$ cat src/rtl/pc_sequencer_pkg.sv
// Shared encodings for the program-counter sequencer and the PC register.
package pc_sequencer_pkg;

    // Address width shared with the PC register (PC3 and PC8 concatenated)
    localparam int PC_ADDR_W = 11;

    typedef logic [2:0] op_t;
    typedef logic [1:0] err_t;
    typedef logic [1:0] state_t;

    // Next-address operations
    localparam op_t OP_SEQ    = 3'd0;
    localparam op_t OP_BRANCH = 3'd1;
    localparam op_t OP_JUMP   = 3'd2;
    localparam op_t OP_CALL   = 3'd3;
    localparam op_t OP_RET    = 3'd4;
    localparam op_t OP_HALT   = 3'd5;

    // Fault causes
    localparam err_t ERR_NONE = 2'd0;
    localparam err_t ERR_OVF  = 2'd1;
    localparam err_t ERR_UDF  = 2'd2;
    localparam err_t ERR_ILL  = 2'd3;

    // Sequencer states
    localparam state_t ST_RUN   = 2'd0;
    localparam state_t ST_HALT  = 2'd1;
    localparam state_t ST_FAULT = 2'd2;

endpackage

$ cat src/rtl/pc_sequencer_if.sv
// Control and status bundle between the instruction decoder and the sequencer.
interface pc_sequencer_if #(
    parameter int ADDR_W      = pc_sequencer_pkg::PC_ADDR_W,
    parameter int STACK_DEPTH = 4
);
    localparam int SP_W = $clog2(STACK_DEPTH) + 1;

    logic              en;
    logic [2:0]        op;
    logic              cond;
    logic [ADDR_W-1:0] target;
    logic              resume;
    logic [ADDR_W-1:0] pc_out;
    logic              halted;
    logic              fault;
    logic [1:0]        err;
    logic [SP_W-1:0]   depth;

    modport master (
        output en, op, cond, target, resume,
        input  pc_out, halted, fault, err, depth
    );

    modport slave (
        input  en, op, cond, target, resume,
        output pc_out, halted, fault, err, depth
    );

endinterface

$ cat src/rtl/pc_sequencer_ret_stack.sv
// Return-address LIFO. Only the pointer is reset; contents are don't-care.
module ret_stack #(
    parameter int WIDTH = 11,
    parameter int DEPTH = 4
) (
    input  logic                     CLK,
    input  logic                     RST_N,
    input  logic                     push,
    input  logic                     pop,
    input  logic [WIDTH-1:0]         din,
    output logic [WIDTH-1:0]         dout,
    output logic                     full,
    output logic                     empty,
    output logic [$clog2(DEPTH):0]   sp
);
    localparam int PTR_W = $clog2(DEPTH);
    localparam int SP_W  = PTR_W + 1;

    logic [WIDTH-1:0] mem_q [DEPTH];
    logic [SP_W-1:0]  sp_q, sp_d;
    logic [PTR_W-1:0] wr_idx, rd_idx;

    assign full   = (sp_q == SP_W'(DEPTH));
    assign empty  = (sp_q == '0);
    assign wr_idx = PTR_W'(sp_q);
    assign rd_idx = PTR_W'(sp_q - SP_W'(1));
    assign dout   = mem_q[rd_idx];
    assign sp     = sp_q;

    // Pointer update; push onto a full stack or pop from an empty one is ignored
    always_comb begin
        sp_d = sp_q;
        if (push && !full)
            sp_d = sp_q + SP_W'(1);
        else if (pop && !empty)
            sp_d = sp_q - SP_W'(1);
    end

    // Stack pointer register
    always_ff @(posedge CLK or negedge RST_N) begin
        if (!RST_N)
            sp_q <= '0;
        else
            sp_q <= sp_d;
    end

    // Entry storage, written at the current top on push
    always_ff @(posedge CLK) begin
        if (push && !full)
            mem_q[wr_idx] <= din;
    end

endmodule

$ cat src/rtl/pc_sequencer.sv
// Next-address controller for the program counter, with return stack and
// halt/fault status. pc_out is registered so it settles before the PC
// register's falling-edge write.
module pc_sequencer import pc_sequencer_pkg::*; #(
    parameter int                ADDR_W       = PC_ADDR_W,
    parameter int                STACK_DEPTH  = 4,
    parameter logic [ADDR_W-1:0] RESET_VECTOR = '0
) (
    input  logic         CLK,
    input  logic         RST_N,
    pc_sequencer_if.slave bus
);
    localparam int SP_W = $clog2(STACK_DEPTH) + 1;

    state_t            state_q, state_d;
    logic [ADDR_W-1:0] pc_q, pc_d;
    err_t              err_q, err_d;
    logic [ADDR_W-1:0] pc_inc;
    logic              push, pop;
    logic [ADDR_W-1:0] stk_dout;
    logic              stk_full, stk_empty;
    logic [SP_W-1:0]   stk_sp;

    assign pc_inc = pc_q + ADDR_W'(1);

    ret_stack #(
        .WIDTH (ADDR_W),
        .DEPTH (STACK_DEPTH)
    ) u_ret_stack (
        .CLK   (CLK),
        .RST_N (RST_N),
        .push  (push),
        .pop   (pop),
        .din   (pc_inc),
        .dout  (stk_dout),
        .full  (stk_full),
        .empty (stk_empty),
        .sp    (stk_sp)
    );

    // Next-state, next-address and stack control; all fault decisions live here
    always_comb begin
        state_d = state_q;
        pc_d    = pc_q;
        err_d   = err_q;
        push    = 1'b0;
        pop     = 1'b0;
        case (state_q)
            ST_RUN: begin
                if (bus.en) begin
                    case (bus.op)
                        OP_SEQ:    pc_d = pc_inc;
                        OP_BRANCH: pc_d = bus.cond ? bus.target : pc_inc;
                        OP_JUMP:   pc_d = bus.target;
                        OP_CALL: begin
                            if (stk_full) begin
                                state_d = ST_FAULT;
                                err_d   = ERR_OVF;
                            end else begin
                                push = 1'b1;
                                pc_d = bus.target;
                            end
                        end
                        OP_RET: begin
                            if (stk_empty) begin
                                state_d = ST_FAULT;
                                err_d   = ERR_UDF;
                            end else begin
                                pop  = 1'b1;
                                pc_d = stk_dout;
                            end
                        end
                        OP_HALT:   state_d = ST_HALT;
                        default: begin
                            state_d = ST_FAULT;
                            err_d   = ERR_ILL;
                        end
                    endcase
                end
            end
            ST_HALT: begin
                // resume takes priority; en/op are not looked at while halted
                if (bus.resume) begin
                    state_d = ST_RUN;
                    pc_d    = pc_inc;
                end
            end
            default: begin
                // FAULT is sticky until reset
                state_d = state_q;
            end
        endcase
    end

    // State, address and fault-cause registers
    always_ff @(posedge CLK or negedge RST_N) begin
        if (!RST_N) begin
            state_q <= ST_RUN;
            pc_q    <= RESET_VECTOR;
            err_q   <= ERR_NONE;
        end else begin
            state_q <= state_d;
            pc_q    <= pc_d;
            err_q   <= err_d;
        end
    end

    assign bus.pc_out = pc_q;
    assign bus.halted = (state_q == ST_HALT);
    assign bus.fault  = (state_q == ST_FAULT);
    assign bus.err    = err_q;
    assign bus.depth  = stk_sp;

endmodule

$ cat src/flat_wrapper.sv
// flat-port wrapper written by rule: the top's interface ports become plain ports
module pc_sequencer_flat import pc_sequencer_pkg::*;
#(
    parameter int                ADDR_W       = PC_ADDR_W,
    parameter int                STACK_DEPTH  = 4,
    parameter logic [ADDR_W-1:0] RESET_VECTOR = '0
)
  (CLK, RST_N, bus_en, bus_op, bus_cond, bus_target, bus_resume, bus_pc_out, bus_halted, bus_fault, bus_err, bus_depth);
  pc_sequencer_if #(.ADDR_W(ADDR_W), .STACK_DEPTH(STACK_DEPTH)) bus_i ();
  input  logic CLK;
  input  logic RST_N;
  input wire logic [$bits(bus_i.en)-1:0] bus_en;
  input wire logic [$bits(bus_i.op)-1:0] bus_op;
  input wire logic [$bits(bus_i.cond)-1:0] bus_cond;
  input wire logic [$bits(bus_i.target)-1:0] bus_target;
  input wire logic [$bits(bus_i.resume)-1:0] bus_resume;
  output wire logic [$bits(bus_i.pc_out)-1:0] bus_pc_out;
  output wire logic [$bits(bus_i.halted)-1:0] bus_halted;
  output wire logic [$bits(bus_i.fault)-1:0] bus_fault;
  output wire logic [$bits(bus_i.err)-1:0] bus_err;
  output wire logic [$bits(bus_i.depth)-1:0] bus_depth;
  assign bus_i.en = bus_en;
  assign bus_i.op = bus_op;
  assign bus_i.cond = bus_cond;
  assign bus_i.target = bus_target;
  assign bus_i.resume = bus_resume;
  assign bus_pc_out = bus_i.pc_out;
  assign bus_halted = bus_i.halted;
  assign bus_fault = bus_i.fault;
  assign bus_err = bus_i.err;
  assign bus_depth = bus_i.depth;
  pc_sequencer #(.ADDR_W(ADDR_W), .STACK_DEPTH(STACK_DEPTH), .RESET_VECTOR(RESET_VECTOR)) u_core (.CLK(CLK), .RST_N(RST_N), .bus(bus_i));
endmodule
$ cat config.mk
export PLATFORM = asap7
export DESIGN_NAME = pc_sequencer_flat
export DESIGN_NICKNAME = d
export VERILOG_FILES = /design/src/rtl/pc_sequencer_pkg.sv /design/src/rtl/pc_sequencer_if.sv /design/src/rtl/pc_sequencer_ret_stack.sv /design/src/rtl/pc_sequencer.sv /design/src/flat_wrapper.sv
export SDC_FILE = /design/constraint.sdc
export NUM_CORES = 1
export LEC_CHECK = 0
export BUFFER_PORTS_ARGS = -buffer_cell BUFx2_ASAP7_75t_R
export CAP_MARGIN = 40
export CELL_PAD_IN_SITES_DETAIL_PLACEMENT = 0
export CELL_PAD_IN_SITES_GLOBAL_PLACEMENT = 1
export CORE_MARGIN = 0.75
export CORE_UTILIZATION = 40
export CORNER = BC
export CTS_BUF_LIST = BUFx8_ASAP7_75t_R BUFx16f_ASAP7_75t_R
export CTS_CLUSTER_DIAMETER = 20
export DETAILED_ROUTE_END_ITERATION = 12
export GPL_TIMING_DRIVEN = 0
export MAX_ROUTING_LAYER = M5
export PLACE_DENSITY_LB_ADDON = 0.1
export SLEW_MARGIN = 0
export SYNTH_ARGS = -nofsm -noshare
export SYNTH_HDL_FRONTEND = slang
export SYNTH_HIERARCHICAL = 1
export SYNTH_MINIMUM_KEEP_SIZE = 0
export SYNTH_SLANG_ARGS = --single-unit
$ cat constraint.sdc
# times in ps, capacitances in fF
create_clock -name CLK -period 470 [get_ports CLK]
set_clock_uncertainty 10 [all_clocks]
set_input_delay 47 -clock CLK [delete_from_list [all_inputs] [get_ports CLK]]
set_output_delay 47 -clock CLK [all_outputs]
set_load 5 [all_outputs]
# Word-level counts from Yosys, hierarchy flattened
# Memories as Yosys holds them, arrays and structs flattened.
# Index checks and enable logic that the tools add are counted.
# Widths: inputs -> output; s select.
# classes
n_mux	27
bitwise	1
n_reduce_logical	14
n_eq_ne	18
n_addsub	3
# op_table
operator	n
$mux 11	5
$pmux 11 s5	1
$pmux 11 s2	1
$ne 3x3->1 const B	4
$reduce_and 6->1	2
$add 11x1->11 const B	1
$mux 1	10
$mux 2	5
$ne 2x2->1 const B	5
$eq 3x3->1 const B	3
$pmux 2 s4	1
$eq 3x2->1 const B	2
$logic_not 3->1	2
$mux 3	2
$ne 6x6->1 const B	1
$pmux 2 s3	1
$reduce_and 5->1	1
$pmux 2 s2	1
$reduce_bool 2->1	2
$reduce_or 4->1	1
$add 3x1->3 const B	1
$eq 3x1->1 const B	1
$reduce_or 3->1	1
$sub 3x1->3 const B	1
other kinds (6)	8
# totals
ramBits	44
out_inout_bits	18
n_memories	1
wordCells	68
in_bits	19
reg_bits	18
# memory_table
memory	words	word_bits	read_ports	rd_clocked_by_memory_dff	wr	line	text
u_core.u_ret_stack.mem_q	4	11	1	0	1	pc_sequencer_ret_stack.sv:19	logic [WIDTH-1:0] mem_q [DEPTH];

# Depth between registers and ports, before layout
# Gate-level depths: netlist (run 1).
# logic_depth
ltp_word	8
mapped_depth	9
mapped_depth_nobuf	7

# Hierarchy
# The synthesis (run 1) kept the hierarchy.
# modules_own_cells
module	n_inst	area_per_inst_um2	seq_area_each_um2	cells_each
ret_stack	1	33.359	13.968	274
pc_sequencer	1	18.312	5.686	146

# Worst setup path after synthesis (run 1)
# No wires, ideal clock.
# synth_timing
kind	input to register
start	input bus_op[2]
end	memory u_core.u_ret_stack.mem_q[3][0]
n_path_buf	4
cell_stages	9
t_arrival_ps	225.9
slack_ps	219.1
t_required_ps	444.9
setup_time_ps	15.1
path_cell_list	BUFx3 > INVx1 > BUFx2 > AND3x1 > AND3x1 > BUFx2 > AND3x1 > BUFx2 > OA21x2
# synth_via
elab_chain_len	7
# synth_rtl
element	line	text
from (decl)	flat_wrapper.sv:13	input wire logic [$bits(bus_i.op)-1:0] bus_op;
$eq 3x2->1	pc_sequencer.sv:51	case (bus.op)
$mux 1	pc_sequencer.sv:51	
$mux 1	pc_sequencer.sv:50	if (bus.en) begin
$mux 1	pc_sequencer.sv:48	case (state_q)
via u_core.push	pc_sequencer.sv:19	logic push, pop;
$logic_and 1x1->1	pc_sequencer_ret_stack.sv:49	if (push && !full)
$mux 1	pc_sequencer_ret_stack.sv:49	
$mux 1 (implied by the code)	pc_sequencer_ret_stack.sv:50	mem_q[wr_idx] <= din;
to (decl)	pc_sequencer_ret_stack.sv:19	
# The timed path passes the listed nets, and every way through them passes these cells.

# Worst setup path after layout (run 1)
# layout_timing
start	register u_core.u_ret_stack.sp_q[0] (netlist: u_core/u_ret_stack/sp[0])
end	register u_core.pc_q[2] (netlist: u_core/bus.pc_out[2])
# layout_via
elab_cells_between_ends	11
cone_classes	add/sub (1); eq/ne (3); mux (4); reduce/logical (2); memory (1)
# layout_rtl
element	line	text
from (decl)	pc_sequencer_ret_stack.sv:20	logic [SP_W-1:0] sp_q, sp_d;
from (signal assigned)	pc_sequencer_ret_stack.sv:44	sp_q <= sp_d;
$logic_not 3->1	pc_sequencer_ret_stack.sv:24	assign empty = (sp_q == '0);
via u_core.stk_empty	pc_sequencer.sv:21	logic stk_full, stk_empty;
$ne 3x3->1 (no line)	--	
$reduce_and 6->1 (no line)	--	
to (signal assigned)	pc_sequencer.sv:103	pc_q <= pc_d;
to (decl)	pc_sequencer.sv:16	logic [ADDR_W-1:0] pc_q, pc_d;
# The timed path passes the listed nets, and every way through them passes these cells. The select of a mux whose other input is x is not followed.
# A chain may end at the register's enable or synchronous reset.

==> flow_summary_export.csv, run 1 <==
group,metric,value,unit
final_layout,areaGrowthSynthToFinish,14.8,%
setup_path,crit_required,486,ps
setup_path,crit_type,"register to register",
final_layout,drive_gt1_share,31.5,%
clock_network,cts_setup_buffers,0,
sta,fmax,3800,MHz
logic_synthesis,synthCells,420,
setup_path,cp-startpoint,"u_core/u_ret_stack/sp[0]",
routing,m2_length,531,um
setup_path,crit_arrival,279,ps
clock_network,insertion_delay,40,ps
setup_path,cpMostUsedCell,"BUFx2",
clock_network,clk_pin_slew,12,ps
setup_path,startpoint_type,"register",
sta,finalHoldViolations,0,
global_route,grt-ovfl-total,0,
sta,slew_viol_final,0,
logic_synthesis,ys_types,34,
routing,viasPerCell,7.01,
pwr,p_leak,36.1,nW
final_layout,ff_latch_area,19.7,um^2
routing,wl_m4,68,um
pwr,p_per_area,15900,mW/mm^2
sta,setup_viol,0,
logic_synthesis,ys_seq_elements,62,
clock_network,cts-resized-gates,0,
global_route,grt_pass1_wl,1.94,mm
sta,tns,0,ps
setup_path,cp_top_family,"compound AO/OA/AOI/OAI gates",
setup_path,crit_path_max_fanout,10,
logic_synthesis,ys.flop_type,"DFFHQNx1",
setup_path,r2r_setup_slack,207,ps
sta,fin_crit,263,ps
clock_network,cts_root_buf,"BUFx8",
sta,slew_headroom,77.8,%
die,die_h,12.9,um
setup_path,cp_cell_sequence,"BUFx2, BUFx2, AND3x1, OAI21x1, AND2x2, AOI22x1, AO221x1, OA21x2",
logic_synthesis,avgSynthCellArea,0.123,um^2
logic_synthesis,synth_warnings,34,
final_layout,multi_input_area,26.2,um^2
setup_path,cp.buffers_inverters,2,
setup_path,slowest_stage,"DFFASRHQNx1",
die,die_area,166,um^2
die,ios,37,
place,place.gp.congestion,0.625,
sta,rsz0062_at_grt,"false",
place,io_buffers,34,
setup_path,r2r-start,"u_core/u_ret_stack/sp[0]",
clock_network,hold_buffers,0,
routing,drtPass1Iterations,4,
sta,tightest_slew,71.0,ps
pwr,vdd_drop_max,3680,uV
die,rows,41,
final_layout,nets,500,
global_route,grtUsageTotal,12.6,%
die,initial_core_util,41.2,%
routing,drt_wl_total,1.25,mm
routing,top_layer,"M5",
global_route,grt_pass1_vias,3820,
final_layout,fill_cells,690,
setup_path,r2r_cells,8,
final_layout,fin_area,59.3,um^2
status,status,"finished, final reports clean",
logic_synthesis,syn_area,51.7,um^2
hold_path,hold_class,"input port to async pin",
sta,finalCritPeriodShare,56.0,%
die,die_w,12.9,um
die,coreArea,126,um^2
place,placed_cell_area,57.2,um^2
clock_network,clock_path_buffers,2,
routing,wl_per_cell,2.20,um
place,post-dp-hpwl,904,um
final_layout,antenna_cells,0,
logic_synthesis,postSynth.asyncResetShare,29.0,%
setup_path,cpPeakStageDelay,49,ps
clock_network,htree_num_levels,3,
clock_network,cts_tree,"built",
routing,route.m3.wl,616,um
routing,first_iter_violations,85,
global_route,grt_max_degree,19,
clock_network,cts_sinks,62,
routing,vias,3979,
routing,drc,0,
logic_synthesis,ys_seq_area_share,38.0,%
clock_network,cts_buffers,9,
setup_path,worstSetupEndpointType,"register",
run,maxCapViolCount,0,
routing,ant_nets,0,
setup_path,r2r_end,"u_core/bus.pc_out[2]",
==> power breakdown <==
| group | total (W) | internal, W | switching, W | leakage, nW |
|---|---|---|---|---|
| Clock | 0.000180 | 0.000100 | 0.0000798 | 1.72 |
| Sequential | 0.000346 | 0.000297 | 0.0000494 | 8.97 |
| Combinational | 0.000417 | 0.000183 | 0.000234 | 25.4 |
==> cell type report <==
cell class	instances	share of cell area [%]
plain buffers	32	4.62
inverters	68	5.04
multi-input cells	256	44.2
well taps	82	4.03
repair buffers	34	4.18
flip-flops and latches	62	33.1
clock buffers	10	2.95
clock inverters	6	0.590
tie cells	18	1.33
==> logic make-up after synthesis <==
group                  count (synthesis)  synth area share, %
AO/OA/AOI/OAI                        139                 28.0
AND/OR/NAND/NOR                      106                 19.3
buffers and inverters                100                 11.1
flip-flops                            62                 38.0
XOR/XNOR                              11                 3.41
other                                  2                0.169
==> sequential cells by signal (all words and copies together), names as in the netlist <==
name,count
u_core/u_ret_stack/mem_q,44
u_core/u_ret_stack/sp,3
u_core/state_q,2
u_core/bus.pc_out,11
u_core/bus.err,2
==> per-layer routing <==
metal	up-vias	global-route usage [%]
M4	36	2.41
M7	-	-
M3	184	19.3
M2	2185	22.7
M1	1574	-
M6	0	-
M5	0	2.82
==> cells in the final DEF, fill, tap and decap left out <==
| cell | instances |
|---|---|
| XOR2x2 | 1 |
| XNOR2x2 | 10 |
| BUFx2 | 54 |
| AND2x4 | 1 |
| OA21x2 | 17 |
| AO22x2 | 7 |
| TIEHIx1 | 18 |
| AND2x2 | 7 |
| NOR2x1 | 27 |
| OA211x2 | 13 |
| OR3x2 | 1 |
| INVx3 | 2 |
| BUFx8 | 10 |
| AND5x1 | 1 |
| DFFASRHQNx1 | 18 |
| AO21x1 | 60 |
| OR2x2 | 3 |
| AO32x1 | 24 |
| DFFHQNx1 | 44 |
| AND4x1 | 22 |
| AOI22x1 | 1 |
| AO221x1 | 2 |
| AO21x2 | 9 |
| NAND2x1 | 17 |
| OAI21x1 | 2 |
| BUFx3 | 8 |
| AND4x2 | 1 |
| AND3x1 | 6 |
| OA22x2 | 2 |
| OR4x1 | 15 |
| OR3x1 | 4 |
| AO22x1 | 2 |
| INVx2 | 3 |
| BUFx6f | 4 |
| INVx1 | 69 |
| OR5x1 | 1 |
==> worst max path at each step <==
stage               slack, ps  depth (start not counted)                              to
floorplan                 219                          9  u_core/u_ret_stack/mem_q[3][0]
global placement          195                          9  u_core/u_ret_stack/mem_q[3][8]
detailed placement        195                          9  u_core/u_ret_stack/mem_q[3][7]
CTS                       210                          8            u_core/bus.pc_out[2]
global route              201                          8            u_core/bus.pc_out[2]
finish                    207                          8            u_core/bus.pc_out[2]
==> synthesized netlist by cell type (9+ instances only) <==
master / n / area [um^2]
AND4x1: 22 / 2.25
AO21x1: 60 / 5.25
AO21x2: 9 / 0.919
AO32x1: 24 / 2.80
BUFx2: 20 / 1.46
DFFASRHQNx1: 18 / 6.82
DFFHQNx1: 44 / 12.8
INVx1: 67 / 2.93
NAND2x1: 17 / 1.49
NOR2x1: 27 / 2.36
OA211x2: 13 / 1.52
OA21x2: 17 / 1.74
OR4x1: 15 / 1.53
XNOR2x2: 10 / 1.60
==> through the flow <==
| step | total power [W] | setup slack, ps | hold slack, ps | cells | util, % |
|---|---|---|---|---|---|
| after floorplan | 0.000687 | 219 | 20.1 | 436 | - |
| after global placement | 0.000767 | 195 | 34.4 | 552 | 45.6 |
| after detailed placement | 0.000769 | 195 | 34.5 | 552 | 45.6 |
| after CTS | 0.000947 | 210 | 3.85 | 568 | 47.3 |
| after global routing | 0.000975 | 201 | 3.24 | 568 | 47.3 |
| final | 0.000943 | 207 | 1.86 | 568 | 47.3 |
Power figures use the tool's default switching activity.
==> run 2, diff against run 1 <==
==> constraint.sdc (replaced) <==
# times in ps, capacitances in fF
create_clock -name CLK -period 265 [get_ports CLK]
set_clock_uncertainty 10 [all_clocks]
set_input_delay 26.5 -clock CLK [delete_from_list [all_inputs] [get_ports CLK]]
set_output_delay 26.5 -clock CLK [all_outputs]
set_load 5 [all_outputs]
==> flow_summary_export.csv, run 2 (synthesis gave the netlist of run 1 again) <==
group,metric,value,unit
global_route,grtUsageTotal,12.7,%
sta,rsz0062_at_grt,"false",
clock_network,clk_pin_slew,12,ps
clock_network,htree_num_levels,3,
die,ios,37,
place,io_buffers,34,
routing,drt_wl_total,1.25,mm
final_layout,areaGrowthSynthToFinish,15.6,%
die,die_w,12.9,um
pwr,p_per_area,28100,mW/mm^2
sta,setup_viol,0,
run,maxCapViolCount,0,
pwr,p_leak,36.5,nW
global_route,grt_max_degree,19,
final_layout,fill_cells,688,
final_layout,fin_area,59.7,um^2
final_layout,multi_input_area,26.2,um^2
sta,finalCritPeriodShare,94.9,%
routing,drtPass1Iterations,3,
clock_network,cts_buffers,9,
place,placed_cell_area,57.2,um^2
pwr,vdd_drop_max,6560,uV
pwr,internal-power,0.00103,W
sta,fmax,3980,MHz
hold_path,hold_class,"input port to async pin",
routing,drc,0,
pwr,power_frac_clock,18.9,%
die,die_area,166,um^2
final_layout,ff_latch_area,19.7,um^2
pwr,p_comb_share,44.5,%
final_layout,antenna_cells,0,
die,die_h,12.9,um
final_layout,layout_commonest_cell,"INVx1",
clock_network,cts_root_buf,"BUFx8",
setup_path,crit_type,"register to register",
clock_network,cts_sinks,62,
setup_path,worstSetupEndpointType,"register",
clock_network,clock_path_buffers,2,
routing,first_iter_violations,62,
setup_path,cpPeakStageDelay,50,ps
sta,slew_headroom,75.8,%
routing,ant_nets,0,
setup_path,slowest_stage,"DFFASRHQNx1",
final_layout,nets,504,
routing,wl_per_cell,2.19,um
setup_path,cp_cell_sequence,"BUFx3, NAND2x1, NOR2x1, INVx1, AND3x1, BUFx2, AND3x1, BUFx2, OA21x2",
routing,m2_length,542,um
routing,wl_m4,59,um
final_layout,largest_reg_flops,44,
final_layout,layout_common_cells,"INVx1, AO21x1, BUFx2",
routing,vias,4018,
sta,tns,0,ps
final_layout,drive_gt1_share,32.0,%
clock_network,cts_tree,"built",
global_route,grt_pass1_vias,3844,
die,initial_core_util,41.2,%
pwr,p_sw_share,38.4,%
setup_path,crit_path_max_fanout,10,
pwr,p_sw,0.000644,W
final_layout,fin_util,47.6,%
die,rows,41,
sta,tightest_slew,77.5,ps
setup_path,crit_required,287,ps
routing,viasPerCell,7.02,
sta,finalHoldViolations,0,
setup_path,crit_arrival,273,ps
sta,slew_viol_final,0,
global_route,grt_pass1_wl,1.94,mm
place,post-dp-hpwl,904,um
die,coreArea,126,um^2
pwr,power.share.sequential,36.6,%
clock_network,insertion_delay,40,ps
status,status,"finished, final reports clean",
global_route,grt-ovfl-total,0,
sta,fin_crit,251,ps
place,place.gp.congestion,0.625,
final_layout,largest_register,"u_core/u_ret_stack/mem_q",
routing,route.m3.wl,615,um
setup_path,startpoint_type,"register",
run 2: worst max-delay path: cells and delay by family, from the launching register on:
kind	cells	cell delay, ps
AOI/OAI and AO/OA	1	21
and+or+nand+nor	4	73
buffers and inverters	4	85
DFF	1	50
run 2: worst paths after layout:
path                       slack [ps]  depth (start not counted)                           start                        endpoint
hold reg to reg                    35                          2  u_core/u_ret_stack/mem_q[2][8]  u_core/u_ret_stack/mem_q[2][8]
max in group asynchronous         219                          3                           RST_N            u_core/bus.pc_out[0]
setup / recovery                   14                          9        u_core/u_ret_stack/sp[0]  u_core/u_ret_stack/mem_q[3][2]
hold / removal                      3                          3                           RST_N            u_core/bus.pc_out[7]
setup reg to reg                   14                          9        u_core/u_ret_stack/sp[0]  u_core/u_ret_stack/mem_q[3][2]
min in group CLK                    4                          3                       bus_op[2]               u_core/bus.err[0]
run 2: cell type report:
class | count | area share (%)
Tie cell | 18 | 1.32
Clock buffer | 10 | 2.93
Clock inverter | 6 | 0.586
Multi-Input combinational cell | 256 | 43.9
Sequential cell | 62 | 32.9
Timing Repair Buffer | 38 | 4.76
Tap cell | 82 | 4.00
Inverter | 68 | 5.00
Buffer | 32 | 4.61
run 2: through the flow:
step / worst slack [ps] / hold slack, ps / total power (W) / std cells
final: 13.6 / 2.58 / 0.00168 / 572
after floorplan: 27.6 / -0.403 / 0.00122 / 436
after CTS: 5.27 / 2.86 / 0.00168 / 571
after global placement: 6.70 / 25.6 / 0.00136 / 552
after global routing: 4.59 / 3.28 / 0.00173 / 572
after detailed placement: 6.68 / 25.7 / 0.00136 / 552
run 2: metal layers:
layer	vias to the layer above	GRT usage, %	share of wire (%)
M7	-	-	0
M6	0	-	0
M5	0	2.92	2.6
M4	38	2.36	4.7
M3	170	19.3	49
M2	2228	22.8	43
M1	1582	-	-
run 2: what timing repair did:
item / in CTS / in global routing
hold endpoints to repair: 19 / 0
endpoints found under the setup margin: 0 / 12
resized for setup: 0 / 1
setup buffers: 0 / 1
hold buffers: 3 / 0
run 2: power groups by stage:
stage | logic (W) | registers, W | clock network (W)
after detailed placement | 0.000740 | 0.000625 | 0
final | 0.000746 | 0.000614 | 0.000318
after global routing | 0.000779 | 0.000621 | 0.000334
after global placement | 0.000738 | 0.000623 | 0
after floorplan | 0.000608 | 0.000611 | 0
after CTS | 0.000743 | 0.000615 | 0.000322
==> run 3, diff against run 2 <==
--- a/config.mk
+++ b/config.mk
@@ -10,7 +10,7 @@
 export CELL_PAD_IN_SITES_DETAIL_PLACEMENT = 0
 export CELL_PAD_IN_SITES_GLOBAL_PLACEMENT = 1
 export CORE_MARGIN = 0.75
-export CORE_UTILIZATION = 40
+export CORE_UTILIZATION = 47
 export CORNER = BC
 export CTS_BUF_LIST = BUFx8_ASAP7_75t_R BUFx16f_ASAP7_75t_R
 export CTS_CLUSTER_DIAMETER = 20
==> flow_summary_export.csv, run 3 (synthesis gave the netlist of run 1 again) <==
group,metric,value,unit
status,status,"finished, final reports clean",
setup_path,r2r-start,"u_core/u_ret_stack/sp[0]",
setup_path,r2r_cells,9,
sta,setup_viol,0,
routing,drtPass1Iterations,4,
clock_network,clk_pin_slew,11,ps
die,die_h,12.0,um
global_route,grt.m4_usage,1.77,%
routing,viasPerCell,7.01,
sta,finalHoldViolations,0,
routing,first_iter_violations,99,
sta,fin_crit,258,ps
sta,slew_headroom,79.1,%
final_layout,layout_commonest_cell,"INVx1",
final_layout,nets,504,
hold_path,hold_end,"u_core/bus.err[0]",
routing,vias,3970,
final_layout,areaGrowthSynthToFinish,15.2,%
setup_path,crit_arrival,280,ps
clock_network,cts_root_buf,"BUFx8",
clock_network,insertion_delay,40,ps
pwr,p_leak,36.5,nW
clock_network,cts_buffers,9,
final_layout,multi_input_area,26.2,um^2
die,initial_core_util,48.1,%
global_route,m3_usage,18.9,%
global_route,grt_max_degree,19,
die,die_area,144,um^2
die,die_w,12.0,um
die,ios,37,
place,post-dp-hpwl,868,um
final_layout,ff_latch_area,19.7,um^2
setup_path,crit_path_max_fanout,10,
pwr,p_comb_share,44.6,%
sta,rsz0062_at_grt,"false",
global_route,grt-ovfl-total,0,
final_layout,antenna_cells,0,
hold_path,min_from,"bus_op[2]",
routing,ant_nets,0,
final_layout,largest_register,"u_core/u_ret_stack/mem_q",
global_route,grtUsageTotal,13.0,%
hold_path,hold_class,"input port to register",
setup_path,r2r_end,"u_core/u_ret_stack/mem_q[3][8]",
pwr,power_frac_clock,18.8,%
global_route,busiest_layer,"M2",
pwr,p_sw,0.000639,W
clock_network,cts_sinks,62,
global_route,grt_pass1_vias,3706,
setup_path,crit_type,"register to register",
sta,tns,0,ps
final_layout,layout_common_cells,"INVx1, AO21x1, BUFx2",
sta,finalCritPeriodShare,97.3,%
sta,tightest_slew,67.0,ps
final_layout,fin_util,55.4,%
die,rows,38,
run,maxCapViolCount,0,
pwr,p_sw_share,38.2,%
routing,wl_per_cell,2.05,um
routing,drc,0,
pwr,vdd_drop_max,10600,uV
pwr,power.total,0.00167,W
clock_network,cts_tree,"built",
final_layout,drive_gt1_share,32.0,%
global_route,grt_pass1_wl,1.84,mm
hold_path,hold-path-cell-count,3,
die,coreArea,107,um^2
setup_path,r2r_setup_slack,7,ps
place,io_buffers,34,
pwr,p_per_area,28100,mW/mm^2
setup_path,startpoint_type,"register",
pwr,internal-power,0.00103,W
setup_path,crit_required,287,ps
global_route,m2_usage,24.7,%
sta,slew_viol_final,0,
place,place.gp.congestion,0.677,
routing,drt_wl_total,1.16,mm
setup_path,worstSetupEndpointType,"register",
sta,fmax,3880,MHz
clock_network,clock_path_buffers,2,
clock_network,htree_num_levels,3,
final_layout,fill_cells,626,
final_layout,final_cells,566,
place,placed_cells,546,
pwr,power.share.sequential,36.6,%
final_layout,largest_reg_flops,44,
==> run 3: cell types whose count changed in the layout (fill, tap and decap cells not counted) <==
| cell | delta |
|---|---|
| BUFx2 | +1 |
| BUFx3 | -1 |
==> run 3: metal layers <==
metal	wire length, um	share of wire [%]
M7	0	0
M6	0	0
M2	517	45
M3	536	46
M4	71	6.1
M5	32	2.8
==> run 3: how the worst max path moves through the flow <==
stage | startpoint | to | slack [ps] | cells after the start
after floorplan | u_core/u_ret_stack/sp[0] | u_core/u_ret_stack/mem_q[3][0] | 28 | 9
after global placement | u_core/u_ret_stack/sp[0] | u_core/u_ret_stack/mem_q[3][7] | 7 | 9
after detailed placement | u_core/u_ret_stack/sp[0] | u_core/u_ret_stack/mem_q[3][8] | 6 | 9
after CTS | u_core/u_ret_stack/sp[0] | u_core/bus.pc_out[2] | 7 | 8
after global routing | u_core/u_ret_stack/sp[0] | u_core/u_ret_stack/mem_q[3][8] | 2 | 9
final | u_core/u_ret_stack/sp[0] | u_core/u_ret_stack/mem_q[3][8] | 7 | 9
==> run 3: repair_timing <==
item                                   CTS  global route
setup buffers                            0             1
endpoints found under the hold margin   19             0
hold buffers                             3             0
gates resized for setup                  0             0
setup endpoints to repair                0             1
==> run 3: layout make-up <==
| cell class | instances | share of cell area (%) |
|---|---|---|
| Clock buffer | 10 | 2.94 |
| Tie cell | 18 | 1.32 |
| Buffer | 32 | 4.60 |
| Multi-Input combinational cell | 256 | 44.0 |
| Tap cell | 76 | 3.72 |
| Inverter | 68 | 5.02 |
| Timing Repair Buffer | 38 | 4.78 |
| Sequential cell | 62 | 33.0 |
| Clock inverter | 6 | 0.588 |
==> run 3: power groups by stage <==
| stage | clock network [W] | logic (W) | registers, W |
|---|---|---|---|
| floorplan | 0 | 0.000608 | 0.000611 |
| global placement | 0 | 0.000735 | 0.000621 |
| detailed placement | 0 | 0.000736 | 0.000622 |
| CTS | 0.000319 | 0.000741 | 0.000612 |
| global route | 0.000331 | 0.000776 | 0.000620 |
| finish | 0.000314 | 0.000745 | 0.000613 |
==> run 3: per-stage QoR <==
step | cell area [um^2] | hold WS (ps) | setup WS, ps
floorplan | 52.4 | -0.403 | 27.6
global placement | 57.1 | 25.2 | 6.64
detailed placement | 57.1 | 26.3 | 6.15
CTS | 59.4 | 4.33 | 6.50
global route | 59.5 | 5.05 | 1.52
finish | 59.5 | 5.68 | 7.20
==> run 3: worst max-delay path, cell delays in order, from the launching register on <==
cell and delay (ps):
DFFASRHQNx1 49, BUFx2 29, NAND2x1 18, NOR2x1 14
INVx1 9, AND3x1 22, BUFx2 26, AND3x1 22
BUFx2 24, OA21x2 20
